This design was run with a modified .lib file in place of the original IHP SG13G2 PDK's. Gate delays, capacitances and power were changed (see the excerpt below), so these are not the results of the original IHP SG13G2. The PDK's .lef, .gds and wire RC files are unchanged.

### config.mk
export PLATFORM = ihp-sg13g2
export DESIGN_NAME = prog_seq_det
export DESIGN_NICKNAME = d
export VERILOG_FILES = /design/src/rtl/seq_det_pkg.sv /design/src/rtl/seq_hist_reg.sv /design/src/rtl/prog_seq_det.sv
export SDC_FILE = /design/constraint.sdc
export NUM_CORES = 1
export LEC_CHECK = 0
export ABC_AREA = 1
export BUFFER_PORTS_ARGS = -buffer_cell sg13g2_buf_2
export CORE_ASPECT_RATIO = 1.5
export CORE_MARGIN = 24
export CORE_UTILIZATION = 56
export CTS_CLUSTER_DIAMETER = 60
export DETAILED_ROUTE_END_ITERATION = 8
export GPL_TIMING_DRIVEN = 0
export LIB_FILES = /design/modified/sg13g2_stdcell_typ_1p20V_25C.lib
export PLACE_DENSITY = 0.91
export REMOVE_ABC_BUFFERS = 1
export SYNTH_ARGS = -nofsm -noshare
export SYNTH_HDL_FRONTEND = slang
export SYNTH_SLANG_ARGS = --single-unit
### constraint.sdc
create_clock -name clk -period 1.7 [get_ports clk]
set_clock_uncertainty 0.2 [all_clocks]
set_input_delay 0.085 -clock clk [delete_from_list [all_inputs] [get_ports clk]]
set_output_delay 0.085 -clock clk [all_outputs]
set_load 0.01 [all_outputs]
### src/rtl/seq_det_pkg.sv
// Shared types and defaults for the programmable serial sequence detector.
package seq_det_pkg;

    typedef enum logic [1:0] {
        IDLE = 2'd0,
        HUNT = 2'd1,
        HIT  = 2'd2
    } state_t;

    localparam int DEF_MAX_LEN = 8;
    localparam int DEF_CNT_W   = 8;

endpackage

### src/rtl/seq_hist_reg.sv
// Serial history shift register with a fill counter saturating at MAX_LEN.
module seq_hist_reg #(
    parameter int MAX_LEN = 8,
    parameter int LEN_W   = $clog2(MAX_LEN + 1)
) (
    input  logic               clk,
    input  logic               rst_n,
    input  logic               shift,
    input  logic               clear,
    input  logic               din,
    output logic [MAX_LEN-1:0] history,
    output logic [LEN_W-1:0]   fill
);

    // Clear outranks shift so a discarded bit never lands in fresh history.
    always_ff @(posedge clk or negedge rst_n) begin
        if (!rst_n) begin
            history <= '0;
            fill    <= '0;
        end else if (clear) begin
            history <= '0;
            fill    <= '0;
        end else if (shift) begin
            history <= {history[MAX_LEN-2:0], din};
            if (fill != LEN_W'(MAX_LEN))
                fill <= fill + LEN_W'(1);
        end
    end

endmodule

### src/rtl/prog_seq_det.sv
// Programmable serial sequence detector: FSM, compare, config registers and match counter.
module prog_seq_det
    import seq_det_pkg::*;
#(
    parameter int MAX_LEN = DEF_MAX_LEN,
    parameter int CNT_W   = DEF_CNT_W,
    parameter int LEN_W   = $clog2(MAX_LEN + 1)
) (
    input  logic               clk,
    input  logic               rst_n,
    input  logic               din,
    input  logic               din_valid,
    input  logic               cfg_load,
    input  logic [MAX_LEN-1:0] cfg_pattern,
    input  logic [LEN_W-1:0]   cfg_len,
    input  logic               cfg_overlap,
    input  logic               clr,
    output logic               op,
    output logic [CNT_W-1:0]   match_cnt,
    output logic               cfg_err
);

    state_t             state;
    logic [MAX_LEN-1:0] pattern;
    logic [LEN_W-1:0]   len;
    logic               overlap;

    logic [MAX_LEN-1:0] history;
    logic [LEN_W-1:0]   fill;
    logic [LEN_W-1:0]   next_fill;
    logic [MAX_LEN:0]   window;
    logic [MAX_LEN:0]   mask;
    logic               legal;
    logic               shift;
    logic               match;
    logic               hist_clear;

    assign legal  = (cfg_len != '0) && (cfg_len <= LEN_W'(MAX_LEN));
    assign shift  = din_valid && (state != IDLE) && !cfg_load && !clr;
    assign window = {history, din};
    assign next_fill = (fill == LEN_W'(MAX_LEN)) ? fill : fill + LEN_W'(1);

    // Compare the post-shift window; only the low len bits take part.
    always_comb begin
        mask = '0;
        for (int i = 0; i <= MAX_LEN; i++)
            mask[i] = (i < int'(len));
    end

    assign match = shift && (next_fill >= len) &&
                   (((window ^ {1'b0, pattern}) & mask) == '0);

    // Non-overlap mode restarts the fill after each hit.
    assign hist_clear = cfg_load || clr || (match && !overlap);

    seq_hist_reg #(
        .MAX_LEN (MAX_LEN),
        .LEN_W   (LEN_W)
    ) u_hist (
        .clk     (clk),
        .rst_n   (rst_n),
        .shift   (shift),
        .clear   (hist_clear),
        .din     (din),
        .history (history),
        .fill    (fill)
    );

    always_ff @(posedge clk or negedge rst_n) begin
        if (!rst_n) begin
            state     <= IDLE;
            op        <= 1'b0;
            match_cnt <= '0;
            cfg_err   <= 1'b0;
            pattern   <= '0;
            len       <= '0;
            overlap   <= 1'b0;
        end else if (cfg_load) begin
            op <= 1'b0;
            if (clr)
                match_cnt <= '0;
            if (legal) begin
                pattern <= cfg_pattern;
                len     <= cfg_len;
                overlap <= cfg_overlap;
                cfg_err <= 1'b0;
                state   <= HUNT;
            end else begin
                cfg_err <= 1'b1;
                state   <= IDLE;
            end
        end else if (clr) begin
            op        <= 1'b0;
            match_cnt <= '0;
            state     <= (state == IDLE) ? IDLE : HUNT;
        end else if (state == IDLE) begin
            op <= 1'b0;
        end else if (match) begin
            state <= HIT;
            op    <= 1'b1;
            if (match_cnt != '1)
                match_cnt <= match_cnt + CNT_W'(1);
        end else begin
            state <= HUNT;
            op    <= 1'b0;
        end
    end

endmodule

### ihp-sg13g2_excerpts/config.mk
# From ihp-sg13g2/config.mk (excerpt)
# The design's config.mk overrides what is set with ?=.
export DONT_USE_CELLS += \
sg13g2_lgcp_1 \
sg13g2_sighold \
sg13g2_slgcp_1 \
sg13g2_dfrbp_2
export CORE_MARGIN ?= 17.5
export PLACE_DENSITY ?= 0.65
export MIN_ROUTING_LAYER    ?= Metal2
export MAX_ROUTING_LAYER    ?= Metal5
### ihp-sg13g2_excerpts/tech.lef
# From ihp-sg13g2/lef/sg13g2_tech.lef (excerpt)
LAYER Metal1
  TYPE ROUTING ;
  DIRECTION HORIZONTAL ;
  PITCH 0.42 ;
  WIDTH 0.16 ;
END Metal1
LAYER Metal2
  TYPE ROUTING ;
  DIRECTION VERTICAL ;
  PITCH 0.48 ;
  WIDTH 0.20 ;
END Metal2
LAYER Metal3
  TYPE ROUTING ;
  DIRECTION HORIZONTAL ;
  PITCH 0.42 ;
  WIDTH 0.20 ;
END Metal3
LAYER Metal4
  TYPE ROUTING ;
  DIRECTION VERTICAL ;
  PITCH 0.48 ;
  WIDTH 0.20 ;
END Metal4
LAYER Metal5
  TYPE ROUTING ;
  DIRECTION HORIZONTAL ;
  PITCH 0.42 ;
  WIDTH 0.20 ;
END Metal5
# From ihp-sg13g2/lef/sg13g2_stdcell.lef (excerpt)
SITE CoreSite
  CLASS CORE ;
  SIZE 0.48 BY 3.78 ;
END CoreSite
### ihp-sg13g2_excerpts/setRC.tcl
# From ihp-sg13g2/setRC.tcl (excerpt)
# kohm/um and pF/um, for estimates until the routed wires are extracted.
set_layer_rc -layer Metal2 -resistance 2.53519E-03 -capacitance 1.69121E-04
set_layer_rc -layer Metal3 -resistance 1.54329E-03 -capacitance 1.82832E-04
set_layer_rc -layer Metal4 -resistance 6.31424E-04 -capacitance 1.66454E-04
set_layer_rc -layer Metal5 -resistance 6.84051E-04 -capacitance 8.57431E-05
set_wire_rc -signal -resistance 2.07259E-03 -capacitance 1.73072E-04
set_wire_rc -clock -resistance 2.48603E-03 -capacitance 1.44812E-04
### ihp-sg13g2_excerpts/modified/cells.lib
/* modified .lib (not the original values) */
/* Excerpt of the modified library that the flow read. It holds, for a selection of cell families,
   the type with the most total area after synthesis (run 1). Some cells of the worst setup path
   after synthesis (run 1) are included. Some of that path's arcs have their delay table, with only
   the index points near the path's slews and loads. The other tables are samples, cut to their
   first index points. Everything else is left out. */
/* /design/modified/sg13g2_stdcell_typ_1p20V_25C.lib (modified) */
library (sg13g2_stdcell_typ_1p20V_25C) {
  delay_model : table_lookup;
  capacitive_load_unit (1,pf);
  leakage_power_unit : "1pW";
  time_unit : "1ns";
  voltage_unit : "1V";
  nom_voltage : 1.2;
  power_lut_template (POWER_7x7ds1) {
    variable_1 : input_transition_time;
    variable_2 : total_output_net_capacitance;
  }
  lu_table_template (TIMING_DELAY_7x7ds1) {
    variable_1 : input_net_transition;
    variable_2 : total_output_net_capacitance;
  }
  power_lut_template (passive_POWER_7x1ds1) {
    variable_1 : input_transition_time;
  }
  cell (sg13g2_a21oi_1) {
    area : 9.072;
    cell_leakage_power : 148.82;
    pin (Y) {
      direction : "output";
      function : "!((A1*A2)+B1)";
      internal_power () {
        related_pin : "B1";
        rise_power (POWER_7x7ds1) {
          index_1 ("0.0186, 0.0966");
          index_2 ("0.001, 0.0234");
          values ( \
            "0.00262369, 0.00314717", \
            "0.00255414, 0.00285601" \
          );
        }
      }
    }
    pin (A1) {
      direction : "input";
      capacitance : 0.00283308;
    }
    pin (A2) {
      direction : "input";
      capacitance : 0.00286652;
    }
    pin (B1) {
      direction : "input";
      capacitance : 0.00270559;
    }
  }
  cell (sg13g2_a21oi_2) {
    area : 14.5152;
    pin (Y) {
      direction : "output";
      function : "!((A1*A2)+B1)";
      timing () {
        related_pin : "A1";
        timing_sense : negative_unate;
        timing_type : combinational;
        cell_fall (TIMING_DELAY_7x7ds1) {
          index_1 ("0.0186, 0.0966");
          index_2 ("0.001, 0.0468");
          values ( \
            "0.0339288, 0.125611", \
            "0.0599005, 0.16512" \
          );
        }
      }
    }
    pin (A1) {
      direction : "input";
      capacitance : 0.00546426;
    }
    pin (A2) {
      direction : "input";
      capacitance : 0.00571546;
    }
    pin (B1) {
      direction : "input";
      capacitance : 0.0053017;
    }
  }
  cell (sg13g2_and3_1) {
    area : 12.7008;
    cell_leakage_power : 158.395;
    pin (X) {
      direction : "output";
      function : "(A*B*C)";
      timing () {
        related_pin : "A";
        timing_sense : positive_unate;
        timing_type : combinational;
        cell_rise (TIMING_DELAY_7x7ds1) {
          index_1 ("0.0186, 0.0966, 0.174");
          index_2 ("0.001, 0.0234, 0.039");
          values ( \
            "0.0719203, 0.132406, 0.167577", \
            "0.09736, 0.158254, 0.193655", \
            "0.115879, 0.178002, 0.21342" \
          );
        }
      }
    }
    pin (A) {
      direction : "input";
      capacitance : 0.00215536;
    }
    pin (B) {
      direction : "input";
      capacitance : 0.00213725;
    }
    pin (C) {
      direction : "input";
      capacitance : 0.00214411;
    }
  }
  cell (sg13g2_buf_8) {
    area : 23.5872;
    cell_leakage_power : 768.886;
    pin (X) {
      direction : "output";
      function : "A";
      timing () {
        related_pin : "A";
        timing_sense : positive_unate;
        timing_type : combinational;
        cell_rise (TIMING_DELAY_7x7ds1) {
          index_1 ("0.0186, 0.0966");
          index_2 ("0.001, 0.1872");
          values ( \
            "0.0407854, 0.093959", \
            "0.0683853, 0.122417" \
          );
        }
      }
    }
    pin (A) {
      direction : "input";
      capacitance : 0.00753789;
    }
  }
  cell (sg13g2_dfrbpq_1) {
    area : 48.9888;
    cell_leakage_power : 382.887;
    pin (Q) {
      direction : "output";
      function : "IQ";
      timing () {
        related_pin : "CLK";
        timing_sense : non_unate;
        timing_type : rising_edge;
        cell_rise (TIMING_DELAY_7x7ds1) {
          index_1 ("0.0186, 0.0966");
          index_2 ("0.001, 0.0234, 0.039");
          values ( \
            "0.221963, 0.31461, 0.376118", \
            "0.275314, 0.368777, 0.43045" \
          );
        }
      }
    }
    pin (CLK) {
      direction : "input";
      capacitance : 0.0025758;
      internal_power () {
        rise_power (passive_POWER_7x1ds1) {
          index_1 ("0.0186, 0.0966, 0.174");
          values ( \
            "0.0182272, 0.0175898, 0.0176334" \
          );
        }
      }
    }
    pin (D) {
      direction : "input";
      capacitance : 0.00132025;
    }
    pin (RESET_B) {
      direction : "input";
      capacitance : 0.00473059;
    }
    ff (IQ,IQN) {
      clear : "RESET_B'";
      clocked_on : "CLK";
      next_state : "D";
    }
  }
  cell (sg13g2_inv_1) {
    area : 5.4432;
    cell_leakage_power : 67.4134;
    pin (Y) {
      direction : "output";
      function : "!(A)";
      timing () {
        related_pin : "A";
        timing_sense : negative_unate;
        timing_type : combinational;
        cell_rise (TIMING_DELAY_7x7ds1) {
          index_1 ("0.0186, 0.0966");
          index_2 ("0.001, 0.0234");
          values ( \
            "0.0205647, 0.0848969", \
            "0.0398334, 0.127379" \
          );
        }
      }
    }
    pin (A) {
      direction : "input";
      capacitance : 0.00295347;
    }
  }
  cell (sg13g2_mux2_1) {
    area : 18.144;
    cell_leakage_power : 201.998;
    pin (X) {
      direction : "output";
      function : "(!S*A0)+(S*A1)";
      timing () {
        related_pin : "A0";
        timing_sense : positive_unate;
        timing_type : combinational;
        cell_rise (TIMING_DELAY_7x7ds1) {
          index_1 ("0.0186, 0.0966");
          index_2 ("0.001, 0.0234");
          values ( \
            "0.10809, 0.204709", \
            "0.156678, 0.253753" \
          );
        }
      }
    }
    pin (A0) {
      direction : "input";
      capacitance : 0.00241908;
    }
    pin (A1) {
      direction : "input";
      capacitance : 0.00250961;
    }
    pin (S) {
      direction : "input";
      capacitance : 0.00439377;
    }
  }
  cell (sg13g2_nand2_1) {
    area : 7.2576;
    cell_leakage_power : 114.556;
    pin (Y) {
      direction : "output";
      function : "!(A*B)";
      timing () {
        related_pin : "A";
        timing_sense : negative_unate;
        timing_type : combinational;
        cell_rise (TIMING_DELAY_7x7ds1) {
          index_1 ("0.0186, 0.0966");
          index_2 ("0.001, 0.0234, 0.039");
          values ( \
            "0.0222636, 0.0851231, 0.127494", \
            "0.0428315, 0.126923, 0.170805" \
          );
        }
        cell_fall (TIMING_DELAY_7x7ds1) {
          index_1 ("0.0186, 0.0966, 0.174, 0.3294");
          index_2 ("0.001, 0.0234");
          values ( \
            "0.0295463, 0.121659", \
            "0.0518726, 0.162287", \
            "0.0644572, 0.197174", \
            "0.0816673, 0.252012" \
          );
        }
      }
      internal_power () {
        related_pin : "B";
        rise_power (POWER_7x7ds1) {
          index_1 ("0.0186, 0.0966, 0.174");
          index_2 ("0.001, 0.0234, 0.039");
          values ( \
            "0.00299231, 0.00321864, 0.00318078", \
            "0.0027583, 0.00300982, 0.00301779", \
            "0.00293676, 0.00291522, 0.00297214" \
          );
        }
      }
    }
    pin (A) {
      direction : "input";
      capacitance : 0.0032611;
    }
    pin (B) {
      direction : "input";
      capacitance : 0.00336528;
    }
  }
  cell (sg13g2_nand2_2) {
    area : 10.8864;
    pin (Y) {
      direction : "output";
      function : "!(A*B)";
      timing () {
        related_pin : "B";
        timing_sense : negative_unate;
        timing_type : combinational;
        cell_rise (TIMING_DELAY_7x7ds1) {
          index_1 ("0.0186, 0.0966");
          index_2 ("0.001, 0.0468");
          values ( \
            "0.0241204, 0.0885182", \
            "0.0477972, 0.130834" \
          );
        }
      }
    }
    pin (A) {
      direction : "input";
      capacitance : 0.00631853;
    }
    pin (B) {
      direction : "input";
      capacitance : 0.00645584;
    }
  }
  cell (sg13g2_nor2_1) {
    area : 7.2576;
    cell_leakage_power : 105.313;
    pin (Y) {
      direction : "output";
      function : "!(A+B)";
    }
    pin (A) {
      direction : "input";
      capacitance : 0.00237173;
    }
    pin (B) {
      direction : "input";
      capacitance : 0.00227687;
    }
  }
  cell (sg13g2_nor2b_2) {
    area : 12.7008;
    pin (Y) {
      direction : "output";
      function : "!(A+!B_N)";
      timing () {
        related_pin : "A";
        timing_sense : negative_unate;
        timing_type : combinational;
        cell_rise (TIMING_DELAY_7x7ds1) {
          index_1 ("0.0186, 0.0966");
          index_2 ("0.001, 0.0468");
          values ( \
            "0.0344085, 0.186948", \
            "0.0574619, 0.226512" \
          );
        }
      }
    }
    pin (A) {
      direction : "input";
      capacitance : 0.00442389;
    }
    pin (B_N) {
      direction : "input";
      capacitance : 0.00209077;
    }
  }
  cell (sg13g2_o21ai_1) {
    area : 9.072;
    cell_leakage_power : 96.2464;
    pin (Y) {
      direction : "output";
      function : "!((A1+A2)*B1)";
      timing () {
        related_pin : "A1";
        timing_sense : negative_unate;
        timing_type : combinational;
        cell_rise (TIMING_DELAY_7x7ds1) {
          index_1 ("0.0186, 0.0966, 0.174");
          index_2 ("0.001, 0.0234");
          values ( \
            "0.0949149, 0.31755", \
            "0.135395, 0.363565", \
            "0.161715, 0.402946" \
          );
        }
      }
    }
    pin (A1) {
      direction : "input";
      capacitance : 0.00256238;
    }
    pin (A2) {
      direction : "input";
      capacitance : 0.00253886;
    }
    pin (B1) {
      direction : "input";
      capacitance : 0.00243932;
    }
  }
  cell (sg13g2_xor2_1) {
    area : 14.5152;
    cell_leakage_power : 221.78;
    pin (X) {
      direction : "output";
      function : "(A^B)";
      timing () {
        related_pin : "A";
        timing_sense : non_unate;
        timing_type : combinational;
        cell_rise (TIMING_DELAY_7x7ds1) {
          index_1 ("0.0186, 0.0966");
          index_2 ("0.001, 0.0234, 0.039");
          values ( \
            "0.0434574, 0.141094, 0.207964", \
            "0.0646313, 0.165588, 0.232676" \
          );
        }
      }
    }
    pin (A) {
      direction : "input";
      capacitance : 0.00465367;
    }
    pin (B) {
      direction : "input";
      capacitance : 0.00415984;
    }
  }
}
Results with the modified .lib:
---- Yosys cells after proc, flatten, opt, wreduce, memory -nomap -nowiden ----
Index checks and enable logic that the tools add are counted.
W data, S select, Z words.
storage, ports and cells
  word-level logic and storage cells ...... 76
  input bits .............................. 19
  output and inout port bits .............. 10
  bits in registers ....................... 37
operators by class
  order comparisons ....................... 11
  reduce and logical (&&, ||, !) cells .... 23
  eq/ne operators ......................... 6
  bitwise logic cells ..................... 2
  add/sub/neg operators ................... 2
  mux-type cells .......................... 23
operators by type and width
  operator               count
  $mux W8                8
  $lt A3 B4 Y1 const A   4
  $mux W4                4
  $reduce_bool A2 Y1     5
  $and A9 B9 Y9          1
  $logic_not A9 Y1       1
  $xor A9 B8 Y9          1
  $add A8 B1 Y8 const B  1
  $lt A1 B4 Y1 const A   2
  $lt A2 B4 Y1 const A   2
  $mux W2                4
  $ne A8 B8 Y1 const B   1
  $logic_and A1 B1 Y1    7
  $mux W1                7
  $add A4 B1 Y4 const B  1
  $eq A4 B4 Y1 const B   1
  $ge A4 B4 Y1           1
  $le A4 B4 Y1 const B   1
  $lt A4 B4 Y1 const A   1
  $ne A4 B4 Y1 const B   1
  $reduce_and A2 Y1      2
  $reduce_and A4 Y1      1
  $reduce_bool A4 Y1     1
  $logic_not A1 Y1       3
  other kinds (5)        6

---- Longest topological paths before layout ----
Gate-level depths: netlist (run 1).
  word-level depth ........................ 10
  depth in mapped cells ................... 13
  depth with buffers taken out ............ 12

---- Cells and area by module ----
From an unflattened synthesis (run 1), not the netlist that was laid out.
unflattened totals
  cell total of the unflattened synthesis .. 220
  area total of the unflattened synthesis .. 3547.1 um^2
modules (own cells, without submodules)
  module        cells an instance  area each (um^2)  times used
  prog_seq_det  161                2521.9            1
  seq_hist_reg  59                 1025.1            1

---- Worst setup path after synthesis (run 1) ----
OpenSTA, ideal clock, no wires.
  path type ............................... reg2reg
  start ................................... reg match_cnt[0]
  end ..................................... reg match_cnt[1]
  arrival time ............................ 1121 ps
  clock period less this slack ............ 1491 ps
  cell stages (with the launch flop) ...... 12
  setup slack ............................. 209 ps
  setup time .............................. 169 ps
  cells stage by stage .................... dfrbpq_1 nand2_1 nor2b_2 nand2_1 nor2b_2 nand2_1 nor2b_2 a21oi_2 nand2_2 nand2_2 nand2_1 nand2_1
between the ends
  longest elaborated chain between the ends .. 6
ends and longest elaborated chain
  element                 line                 text
  from (decl)             prog_seq_det.sv:19   output logic [CNT_W-1:0] match_cnt,
  from (signal assigned)  prog_seq_det.sv:102  match_cnt <= match_cnt + CNT_W'(1);
  $add A8 B1 Y8           prog_seq_det.sv:102
  $mux W8                 prog_seq_det.sv:101  if (match_cnt != '1)
  $mux W8                 prog_seq_det.sv:98   end else if (match) begin
  $mux W8                 prog_seq_det.sv:96   end else if (state == IDLE) begin
  $mux W8                 prog_seq_det.sv:92   end else if (clr) begin
  $mux W8                 prog_seq_det.sv:78   end else if (cfg_load) begin
Parallel ways exist; a longest one is shown, timed or not. The select of a mux whose other input is x is not followed.
A chain may end at the register's enable or synchronous reset.

---- Final worst setup path (run 1) ----
  start ................................... reg u_hist.fill[1]
  end ..................................... reg match_cnt[4]
between the ends
  longest elaborated chain between the ends .. 7
ends and longest elaborated chain
  element                                               line                text
  from (decl)                                           seq_hist_reg.sv:12  output logic [LEN_W-1:0] fill
  from (signal assigned)                                seq_hist_reg.sv:26  fill <= fill + LEN_W'(1);
  $add A4 B1 Y4 / $eq A4 B4 Y1 (equally long branches)  prog_seq_det.sv:41  assign next_fill = (fill == LEN_W'(MAX_LEN)) ? fill : fill + LEN_W'(1);
  $mux W4 *                                             prog_seq_det.sv:41
  $ge A4 B4 Y1 *                                        prog_seq_det.sv:50  assign match = shift && (next_fill >= len) &&
  $logic_and A1 B1 Y1 * (2 in a row)                    prog_seq_det.sv:50
  $reduce_bool A2 Y1 (no source line) *                 n/a
  $reduce_and A4 Y1 (no source line) *                  n/a
Mark *: on every way between the ends. The rest lies on a longest branch, timed or not.

---- Cells and area after synthesis (run 1), for the excerpt's cell types ----
cells by type
  cell type         count  area (um^2)
  dfrbpq_1          37     1812.6
  nand2_1           56     406.4
  a21oi_1           23     208.7
  mux2_1            8      145.2
  nor2_1            19     137.9
  xor2_1            9      130.6
  inv_1             13     70.8
  nor2b_2           3      38.1
  nand2_2           3      32.7
  and3_1            2      25.4
  buf_8             1      23.6
  o21ai_1           2      18.1
  a21oi_2           1      14.5
  other types (14)  45     455.4
  total             222    3519.9

---- Slew, load and delay along the worst setup path after synthesis (run 1) ----
OpenSTA, ideal clock, no wires.
launch
  path type ............................... reg2reg
  launch clock arrival .................... 0.0000 ns
arc by arc
  cell type  pins      edge in and out  input slew (ns)  fanout  load capacitance (pF)  cell delay (ns)
  dfrbpq_1   CLK -> Q  rise -> rise     0.0000           6       0.0244                 0.3058
  nand2_1    A -> Y    rise -> fall     0.1523           2       0.0060                 0.0894
  nor2b_2    A -> Y    fall -> rise     0.0678           3       0.0080                 0.0737
  nand2_1    A -> Y    rise -> fall     0.0664           2       0.0072                 0.0718
  nor2b_2    A -> Y    fall -> rise     0.0625           3       0.0080                 0.0721
  nand2_1    A -> Y    rise -> fall     0.0654           2       0.0072                 0.0715
  nor2b_2    A -> Y    fall -> rise     0.0625           4       0.0134                 0.0910
  a21oi_2    A1 -> Y   rise -> fall     0.0886           2       0.0090                 0.0754
  nand2_2    B -> Y    fall -> rise     0.0570           8       0.0295                 0.0815
  nand2_2    A -> Y    rise -> fall     0.0764           8       0.0254                 0.1028
  nand2_1    A -> Y    fall -> rise     0.0909           1       0.0033                 0.0498
  nand2_1    A -> Y    rise -> fall     0.0380           1       0.0013                 0.0365
at the end point
  arrival time ............................ 1.1214 ns
  data required time ...................... 1.3307 ns
  setup slack ............................. 0.2094 ns

Results with the modified .lib:
==> flow_summary.yaml, run 1 <==
die:
  core-area_um2: 6080
  io_pins: 29
  die_h_um: 145
  die_area_um2: 16400
  die_x_um: 113
  tapCellCount: 0
  rows: 25
  start_util_pct: 57.9
timing:
  maxSlewViolCount: 0
  max_freq_ghz: 0.600
  period_needed_ps: 1670
  period_share_pct: 98.0
  slew_headroom_pct: 93.4
  setup_viol: 0
  fin_hold_ws_ps: 34.6
  worstMarginPinSlew_ps: 166
  drv_fanout: 0
  tns_ps: 0
  finalHoldViolations: 0
synth:
  ys_types: 27
  netlist_area_um2: 3520
  synth_seq_cells: 37
  synthCells: 222
  yosys_warnings: 1
  yosysSeqAreaShare_pct: 51.5
  synth.avg_cell_area_um2: 15.9
setup_path:
  crit_family: "simple AND/OR/NAND/NOR gates"
  start_kind: "flip-flop"
  slowest_stage: "dfrbpq_1"
  cp_data_arrival_time_ps: 1450
  crit_top_cell: "nand2_1"
  crit_path_max_fanout: 5
  ff2ff_path_depth: 10
  max_stage_delay_ps: 330
  worst-path-buf-inv: 1
  criticalPathCategory: "flip-flop to flip-flop"
  required_ps: 1490
  cp_cell_sequence: "nand3_1 > xnor2_1 > nand2_1 > a21oi_1 > and3_2 > nand2_2 > nand2_2 > buf_4 > nand2_1 > nand2_1"
  endpoint_kind: "flip-flop"
  path_depth: 10
power:
  vdd_drop_max_uv: 4730
  p_leak_nw: 129
  design_power_total_mw: 2.74
  p_per_area_nw_per_um2: 624
placement:
  hpwl_um: 4780
  io_buffer_count: 28
  place_congestion: 0.478
  postPlaceCellArea_um2: 3810
route:
  viasPerCell: 6.22
  dr_total_vias: 1878
  drc: 0
  wl_per_cell_um: 25.1
  wirelength_um: 7570
  drt_first_iter_violations: 244
  postRouteAntennaNets: 0
  first_pass_iters: 4
layout:
  drive_gt1_share_pct: 21.2
  final_nets: 320
  n_antenna_cell: 0
  final_area_um2: 4390
  area_delta_synth_final_pct: 24.7
cts:
  path_clk_slew_ps: 30
  numCtsBuffers: 9
  cts_tree: "done"
  cts.sinks: 37
  root_buffer: "buf_4"
  cts_htree_levels: 3
  insertion_delay_ps: 160
  clockBufferDepth: 2
grt:
  grt_max_degree: 9
  grt_first_pass_wirelength_um: 10700
  grt_use_total_pct: 6.24
  antenna_found_initial: 0
  grt_pass1_vias: 1582
  grt_overflow: 0
hold_path:
  min_path_type: "input pin to asynchronous set/reset pin"
job:
  cap_violations: 0
outcome:
  outcome: "complete, no violations"
[report_power, final]
part,switching [mW],internal [mW]
logic,0.108,0.135
registers,0.0266,2.05
clock network,0.190,0.226
total,0.325,2.41
[through the flow]
step	utilization [%]	instances	setup WS [ps]
after global placement	61.2	245	-139
final	72.2	302	33.6
after global routing	72.2	302	-59.0
after detailed placement	62.7	258	-30.3
after floorplan	-	217	132
after CTS	70.1	289	25.5
[sequential cells by signal (all words and copies together) (netlist names)]
| register | flops |
|---|---|
| op | 1 |
| match_cnt | 8 |
| u_hist.history | 8 |
| len | 4 |
| state | 2 |
| cfg_err | 1 |
| u_hist.fill | 4 |
| overlap | 1 |
| pattern | 8 |
[kinds of logic (layout without fill, tap and decap cells)]
group                     after synthesis  after routing  share of synthesized area, %
buffers and inverters                  20            100                          4.12
and+or+nand+nor                       117            117                          27.7
muxes                                   8              8                          4.12
DFF                                    37             37                          51.5
AOI/OAI and AO/OA                      27             27                          7.16
xor gates and xnor gates               13             13                          5.36
[cell type report]
type / count / area, µm²
Timing Repair Buffer: 73 / 764
Clock buffer: 9 / 131
Sequential cell: 37 / 1820
Fill cell: 268 / 1690
Clock inverter: 3 / 16.3
Multi-Input combinational cell: 165 / 1570
Inverter: 15 / 90.7
[synth_stat cells]
library cell,n,area [µm²]
dfrbpq_1,37,1810
nand2b_2,1,14.5
nor2_1,19,138
nor3_1,6,54.4
nor2_2,4,43.5
nor2b_1,1,9.07
mux2_1,8,145
nor2b_2,3,38.1
buf_8,1,23.6
nand2b_1,4,36.3
buf_2,2,18.1
and3_1,2,25.4
inv_2,1,7.26
xor2_1,9,131
o21ai_1,2,18.1
inv_4,1,10.9
and2_1,1,9.07
inv_1,13,70.8
nand4_1,8,87.1
xnor2_1,4,58.1
a22oi_1,1,10.8
a21oi_2,1,14.5
nand2_2,3,32.7
buf_1,2,14.5
nand3_1,9,81.6
nand2_1,56,406
a21oi_1,23,209
[layer usage]
layer / up-vias / track usage, % / routed length (µm)
Metal2: 860 / 19.0 / 4370
Metal5: - / 0 / 0
Metal3: 106 / 7.22 / 2520
Metal1: 912 / - / -
Metal4: 0 / 0 / 679
[worst paths after layout]
path	start	endpoint	slack (ps)
setup / recovery	u_hist.fill[1]$_DFFE_PN0P_	match_cnt[4]$_DFFE_PN0P_	30
hold / removal	rst_n	match_cnt[5]$_DFFE_PN0P_	30
setup reg to reg	u_hist.fill[1]$_DFFE_PN0P_	match_cnt[4]$_DFFE_PN0P_	30
hold reg to reg	overlap$_DFFE_PN0P_	overlap$_DFFE_PN0P_	180
max in group asynchronous	rst_n	match_cnt[6]$_DFFE_PN0P_	1030
min in group clk	overlap$_DFFE_PN0P_	overlap$_DFFE_PN0P_	180
[placed cells by master, fill, tap and decap left out, types with 3 or more instances in the layout]
cell type	instances
a21oi_1	23
buf_1	22
buf_2	31
buf_4	11
dfrbpq_1	34
dfrbpq_2	3
dlygate4sd3_1	18
inv_1	15
mux2_1	8
nand2_1	56
nand2_2	3
nand2b_1	4
nand3_1	9
nand4_1	8
nor2_1	17
nor2_2	6
nor2b_2	3
nor3_1	6
xnor2_1	4
xor2_1	9
[repair_timing]
action,CTS,global route
endpoints found under the setup margin,14,15
pin swaps,2,4
hold endpoints to repair,18,0
setup buffers,1,13
resized for setup,2,10
hold buffers,18,0
Note: power is estimated with default switching activity, not from simulation.
==> inputs of run 2 (changes only) <==
--- a/config.mk
+++ b/config.mk
@@ -8,14 +8,13 @@
 export ABC_AREA = 1
 export BUFFER_PORTS_ARGS = -buffer_cell sg13g2_buf_2
 export CORE_ASPECT_RATIO = 1.5
-export CORE_MARGIN = 24
+export CORE_MARGIN = 30
 export CORE_UTILIZATION = 56
 export CTS_CLUSTER_DIAMETER = 60
 export DETAILED_ROUTE_END_ITERATION = 8
 export GPL_TIMING_DRIVEN = 0
 export LIB_FILES = /design/modified/sg13g2_stdcell_typ_1p20V_25C.lib
 export PLACE_DENSITY = 0.91
-export REMOVE_ABC_BUFFERS = 1
 export SYNTH_ARGS = -nofsm -noshare
 export SYNTH_HDL_FRONTEND = slang
 export SYNTH_SLANG_ARGS = --single-unit
Results with the modified .lib:
==> run 2 against run 1 <==
  * Sequential cell count stayed put
  * Worst setup slack gained 20 ps
  * Utilization is 3.2 points higher
==> flow_summary.yaml, run 2 (same netlist as run 1, synthesis figures left out) <==
power:
  seqPwrFrac_pct: 75.6
  p_leak_nw: 125
  p_switching_uw: 335
  switching_share_pct: 12.1
  p_clk_share_pct: 15.0
  vdd_drop_max_uv: 5890
  p_comb_share_pct: 9.4
  p_int_mw: 2.42
  p_per_area_nw_per_um2: 602
timing:
  worstMarginPinSlew_ps: 174
  slew_headroom_pct: 93.0
  fin_hold_ws_ps: 53.7
  drv_fanout: 0
  setup_slack_ps: 53.6
  max_freq_ghz: 0.607
  period_needed_ps: 1650
  period_share_pct: 96.8
  finalHoldViolations: 0
  setup_viol: 0
  maxSlewViolCount: 0
cts:
  insertion_delay_ps: 150
  root_buffer: "buf_4"
  numCtsBuffers: 9
  clockBufferDepth: 2
  path_clk_slew_ps: 30
  cts_htree_levels: 3
  cts_tree: "done"
  cts.sinks: 37
route:
  drc: 0
  wirelength_um: 8380
  viasPerCell: 6.08
  dr_total_vias: 1959
  route.metal4.wl_um: 1070
  drt_first_iter_violations: 267
  first_pass_iters: 4
  postRouteAntennaNets: 0
  metal2Wirelength_um: 4420
  wl_metal3_um: 2900
  wl_per_cell_um: 26.0
setup_path:
  setup.worst_path.start: "clr"
  crit_top_cell: "nand2_2"
  cp_cell_sequence: "dlygate4sd3_1 > buf_2 > inv_2 > buf_1 > nand2_2 > nor2_2 > nand2b_2 > nor2_2 > and3_1 > buf_8 > nand2_2 > nand2_2 > buf_4 > nand2_1 > nand2_1"
  slowest_stage: "dlygate4sd3_1"
  max_stage_delay_ps: 270
  crit_path_max_fanout: 8
  required_ps: 1490
  worstSetupEndpoint: "match_cnt[7]$_DFFE_PN0P_"
  crit_family: "simple AND/OR/NAND/NOR gates"
  cp_data_arrival_time_ps: 1430
  ff2ff_path_depth: 12
  rrSetupSlack_ps: 60
  criticalPathCategory: "input pin to flip-flop"
  endpoint_kind: "flip-flop"
  start_kind: "input pin"
  r2r_end: "match_cnt[7]$_DFFE_PN0P_"
  path_depth: 15
  worst-path-buf-inv: 6
  reg2reg_from: "len[3]$_DFFE_PN0P_"
die:
  io_pins: 29
  die_area_um2: 19600
  rows: 25
  start_util_pct: 57.9
  tapCellCount: 0
  die_x_um: 125
  die_h_um: 157
  core-area_um2: 6080
grt:
  antenna_found_initial: 0
  grt_use_total_pct: 5.34
  grt_pass1_vias: 1666
  grt_max_degree: 9
  grt_overflow: 0
  grt_first_pass_wirelength_um: 11300
placement:
  place_congestion: 0.488
  postPlaceCellArea_um2: 3860
  io_buffer_count: 28
  place_ws_ps: -53.3
  hpwl_um: 5240
hold_path:
  min_path_type: "input pin to flip-flop"
layout:
  multi_input_area_um2: 1580
  final_nets: 340
  final_common_cell: "nand2_1"
  fill_cells: 236
  drive_gt1_share_pct: 22.7
  final_core_util_pct: 75.5
  final_area_um2: 4590
  n_antenna_cell: 0
  final_cell_mix: "54 x nand2_1, 38 x buf_1, 32 x buf_2, 29 x dfrbpq_1, 23 x a21oi_1"
  top_regs: "match_cnt x8, pattern x8, u_hist.history x8"
  final-seq-area_um2: 1830
  area_delta_synth_final_pct: 30.3
outcome:
  outcome: "complete, no violations"
job:
  cap_violations: 0
synth:
  syn-num-nets: 241
==> run 2: layout make-up <==
class	instances	area share, %
flip-flops and latches	37	39.8
multi-input cells	165	34.4
repair buffers	88	19.3
plain buffers	5	1.23
clock buffers	9	2.85
inverters	15	2.02
clock inverters	3	0.356
==> run 2: routing by layer <==
metal	GRT usage, %	up-vias	share of wire [%]
Metal1	-	954	-
Metal2	16.4	881	53
Metal3	6.34	124	35
Metal4	0	0	13
Metal5	0	-	0
==> run 2: timing repair <==
action,4_1_cts,5_1_grt
pin swaps,1,11
endpoints found under the hold margin,18,0
gates resized for setup,3,15
setup buffers,3,26
hold buffers,19,0
endpoints found under the setup margin,18,20
==> run 2: worst min-delay path: cells and delay by family <==
family / cells / cell delay, ps
buf+inv: 3 / 130
compound gates: 1 / 40
simple gates: 2 / 90
==> run 2: per-stage QoR <==
stage	power, mW	setup TNS, ps	std cells
3_5_place_dp	2.29	-464	262
2_1_floorplan	2.22	0	222
3_3_place_gp	2.27	0	250
5_1_grt	2.82	-163	322
4_1_cts	2.73	0	296
6_report	2.76	0	322
==> run 2: worst min path at each step <==
stage / depth (start not counted) / endpoint / startpoint
finish: 6 / u_hist.history[7]$_DFFE_PN0P_ / din_valid
CTS: 6 / u_hist.history[7]$_DFFE_PN0P_ / din_valid
global placement: 2 / cfg_err$_DFFE_PN0P_ / cfg_load
global route: 6 / u_hist.history[7]$_DFFE_PN0P_ / din_valid
floorplan: 1 / cfg_err$_DFFE_PN0P_ / cfg_load
detailed placement: 2 / cfg_err$_DFFE_PN0P_ / cfg_load
==> run 2: power groups by stage <==
stage / Sequential [mW] / Clock [mW] / Combinational (mW)
after floorplan: 2.09 / 0 / 0.134
after global placement: 2.09 / 0 / 0.184
after detailed placement: 2.09 / 0 / 0.198
after CTS: 2.08 / 0.413 / 0.236
after global routing: 2.09 / 0.449 / 0.278
final: 2.09 / 0.414 / 0.260
==> inputs of run 3 (changes only) <==
--- a/config.mk
+++ b/config.mk
@@ -17,4 +17,5 @@
 export PLACE_DENSITY = 0.91
 export SYNTH_ARGS = -nofsm -noshare
 export SYNTH_HDL_FRONTEND = slang
+export SYNTH_HIERARCHICAL = 1
 export SYNTH_SLANG_ARGS = --single-unit
Results with the modified .lib:
==> run 3 against run 2 <==
  * The flow now finishes with violations (negative setup slack)
  * Synthesized cell count is 0.90% lower
  * Sequential power hardly changed
  * Largest cell class unchanged
  * Worst hold slack better by 42 ps
  * Clock power is 6.5% higher
  * Largest power group unchanged
  * Clock-buffer cell count is 3 higher
  * Critical path depth is 1 lower
  * Global-route usage is 0.15 points higher
  * First-iteration DRC count is 14% lower
  * Power is 1.6% higher
  * Die area is 0.44% higher
==> flow_summary.yaml, run 3 <==
layout:
  final_cell_mix: "40 x buf_1, 33 x buf_2, 27 x dfrbpq_1, 22 x inv_1, 22 x nand2_1"
  final_core_util_pct: 80.5
  fin_cells: 330
  n_antenna_cell: 0
  fill_cells: 220
  area_delta_synth_final_pct: 37.9
  final_common_cell: "buf_1"
  final_nets: 345
  top_regs: "match_cnt x8, pattern x8, u_hist/history x8"
  drive_gt1_share_pct: 28.5
setup_path:
  cp_data_arrival_time_ps: 1620
  endpoint_kind: "flip-flop"
  slowest_stage: "dfrbpq_2"
  max_stage_delay_ps: 260
  start_kind: "flip-flop"
  required_ps: 1470
  reg2reg_from: "u_hist/fill[0]$_DFFE_PN0P_"
  cp_cell_sequence: "buf_2 > nand3_1 > xnor2_1 > a21oi_1 > nor3_2 > nand2_2 > o21ai_1 > buf_2 > buf_1 > buf_8 > buf_2 > a21oi_1 > inv_1 > o21ai_1"
  crit_path_max_fanout: 8
  crit_top_cell: "buf_2"
  rrSetupSlack_ps: -150
  r2r_end: "u_hist/fill[1]$_DFFE_PN0P_"
  criticalPathCategory: "flip-flop to flip-flop"
  ff2ff_path_depth: 14
grt:
  antenna_found_initial: 0
  grt_overflow: 0
  grt_max_degree: 9
  grt_use_total_pct: 5.49
  grt_pass1_vias: 1843
  grt_first_pass_wirelength_um: 11800
timing:
  setup_viol: 12
  worstMarginPinSlew_ps: 178
  slew_headroom_pct: 92.9
  period_share_pct: 109
  drv_fanout: 0
  finalHoldViolations: 0
  tns_ps: -854
  rsz0062_at_grt: "yes"
  setup_slack_ps: -149
  period_needed_ps: 1850
  maxSlewViolCount: 0
  max_freq_ghz: 0.541
die:
  die_h_um: 157
  core-area_um2: 6080
  io_pins: 29
  rows: 25
  start_util_pct: 58.4
  tapCellCount: 0
  die_area_um2: 19700
  die_x_um: 125
power:
  p_per_area_nw_per_um2: 573
  design_power_total_mw: 2.80
  vdd_drop_max_uv: 8220
  p_leak_nw: 114
cts:
  cts_tree: "done"
  insertion_delay_ps: 150
  path_clk_slew_ps: 30
  numCtsBuffers: 9
  root_buffer: "buf_4"
  cts_htree_levels: 3
  cts.sinks: 37
  clockBufferDepth: 2
synth:
  synth_seq_cells: 37
  synth.avg_cell_area_um2: 16.1
  synthFlopType: "dfrbpq_1"
  ys_top_cells_by_area: "dfrbpq_1 51%, nand2_1 6.5%, mux2_1 5.1%, a21oi_1 4.9%, nand3_1 4.6%"
  ys_types: 28
  synth_top_area_cell: "dfrbpq_1"
  synthCells: 220
  yosys_warnings: 4
  yosysMostFrequentCell: "dfrbpq_1"
  netlist_area_um2: 3550
  syn-num-nets: 239
  yosysSeqAreaShare_pct: 51.1
  synth_top_area_share_pct: 51.1
  netlist_top_cells_count: "37 x dfrbpq_1, 32 x nand2_1, 22 x inv_1, 22 x nor2_1, 19 x a21oi_1"
placement:
  place_congestion: 0.506
  io_buffer_count: 28
  place_inst: 258
  hpwl_um: 5110
hold_path:
  hold_depth: 4
  min_path_type: "input pin to flip-flop"
  hold_start: "cfg_load"
  hold_end: "len[3]$_DFFE_PN0P_"
route:
  viasPerCell: 5.86
  wl_per_cell_um: 24.7
  postRouteAntennaNets: 0
  drc: 0
  wirelength_um: 8140
  first_pass_iters: 4
  dr_total_vias: 1933
  drt_first_iter_violations: 230
outcome:
  outcome: "finished, violations left"
  violations: "negative setup slack"
job:
  cap_violations: 0
run 3: cell types whose count changed after synthesis, moves of 3 or more:
cell,change
a21o_1,+4
nor2_1,+3
nor3_1,+7
o21ai_1,+5
inv_1,+9
nand4_1,-7
nand2_1,-24
xnor2_1,+5
xor2_1,-5
a21oi_1,-4
nand3_1,+9
run 3: power by group:
group	total, mW	switching (mW)	internal (mW)
Clock	0.441	0.193	0.248
Sequential	2.09	0.0275	2.06
Combinational	0.270	0.112	0.158
Total	2.80	0.332	2.47
run 3: per-stage QoR:
step	instance area, µm²	hold WS (ps)	worst slack, ps
6_report	4890	95.8	-149
3_3_place_gp	3830	62.5	-517
4_1_cts	4660	83.4	-25.2
5_1_grt	4890	105	-221
3_5_place_dp	3900	67.2	-488
2_1_floorplan	3580	-26.0	-119
run 3: area by class of cell:
type	instances	area, µm²	share of cell area [%]
buffer	3	67.1	1.37
clock buffer	12	152	3.12
clock inverter	3	16.3	0.334
inverter	24	147	3.00
multi-input combinational	156	1630	33.3
sequential	37	1830	37.4
timing repair buffer	95	1050	21.5
run 3: worst max path at each step:
stage / cells after the start / slack, ps / from / end
2_1_floorplan: 11 / -120 / len[3]$_DFFE_PN0P_ / u_hist/fill[3]$_DFFE_PN0P_
3_3_place_gp: 10 / -520 / len[3]$_DFFE_PN0P_ / u_hist/history[1]$_DFFE_PN0P_
3_5_place_dp: 12 / -490 / cfg_load / u_hist/fill[3]$_DFFE_PN0P_
4_1_cts: 14 / -30 / state[1]$_DFFE_PN0P_ / u_hist/fill[2]$_DFFE_PN0P_
5_1_grt: 14 / -220 / u_hist/fill[0]$_DFFE_PN0P_ / u_hist/fill[1]$_DFFE_PN0P_
6_report: 14 / -150 / u_hist/fill[0]$_DFFE_PN0P_ / u_hist/fill[1]$_DFFE_PN0P_
run 3: cells by family (layout without fill, tap and decap cells):
family / after synthesis / in the layout / share of synthesized area (%)
XOR/XNOR: 13 / 13 / 5.32
multiplexers: 10 / 10 / 5.12
flip-flops: 37 / 37 / 51.1
AND/OR/NAND/NOR: 100 / 100 / 23.6
AO/OA/AOI/OAI: 33 / 33 / 9.10
buffers and inverters: 27 / 137 / 5.78
run 3: timing repair:
action,CTS,global route
hold buffers,20,0
setup buffers,26,17
resized for setup,15,27
endpoints found under the hold margin,25,0
pin swaps,9,7
setup endpoints to repair,20,20
run 3: worst max-delay path: cells and delay by family (launching register included):
kind | cells | cell delay, ps
and+or+nand+nor | 3 | 330
buffers and inverters | 6 | 420
DFF | 1 | 260
xor gates and xnor gates | 1 | 100
AOI/OAI and AO/OA | 4 | 350
run 3: routing by layer:
layer	GRT usage (%)	wire (µm)	vias to the layer above
Metal5	0	0	-
Metal1	-	-	978
Metal2	16.2	4600	855
Metal3	6.82	2780	100
Metal4	0.265	766	0
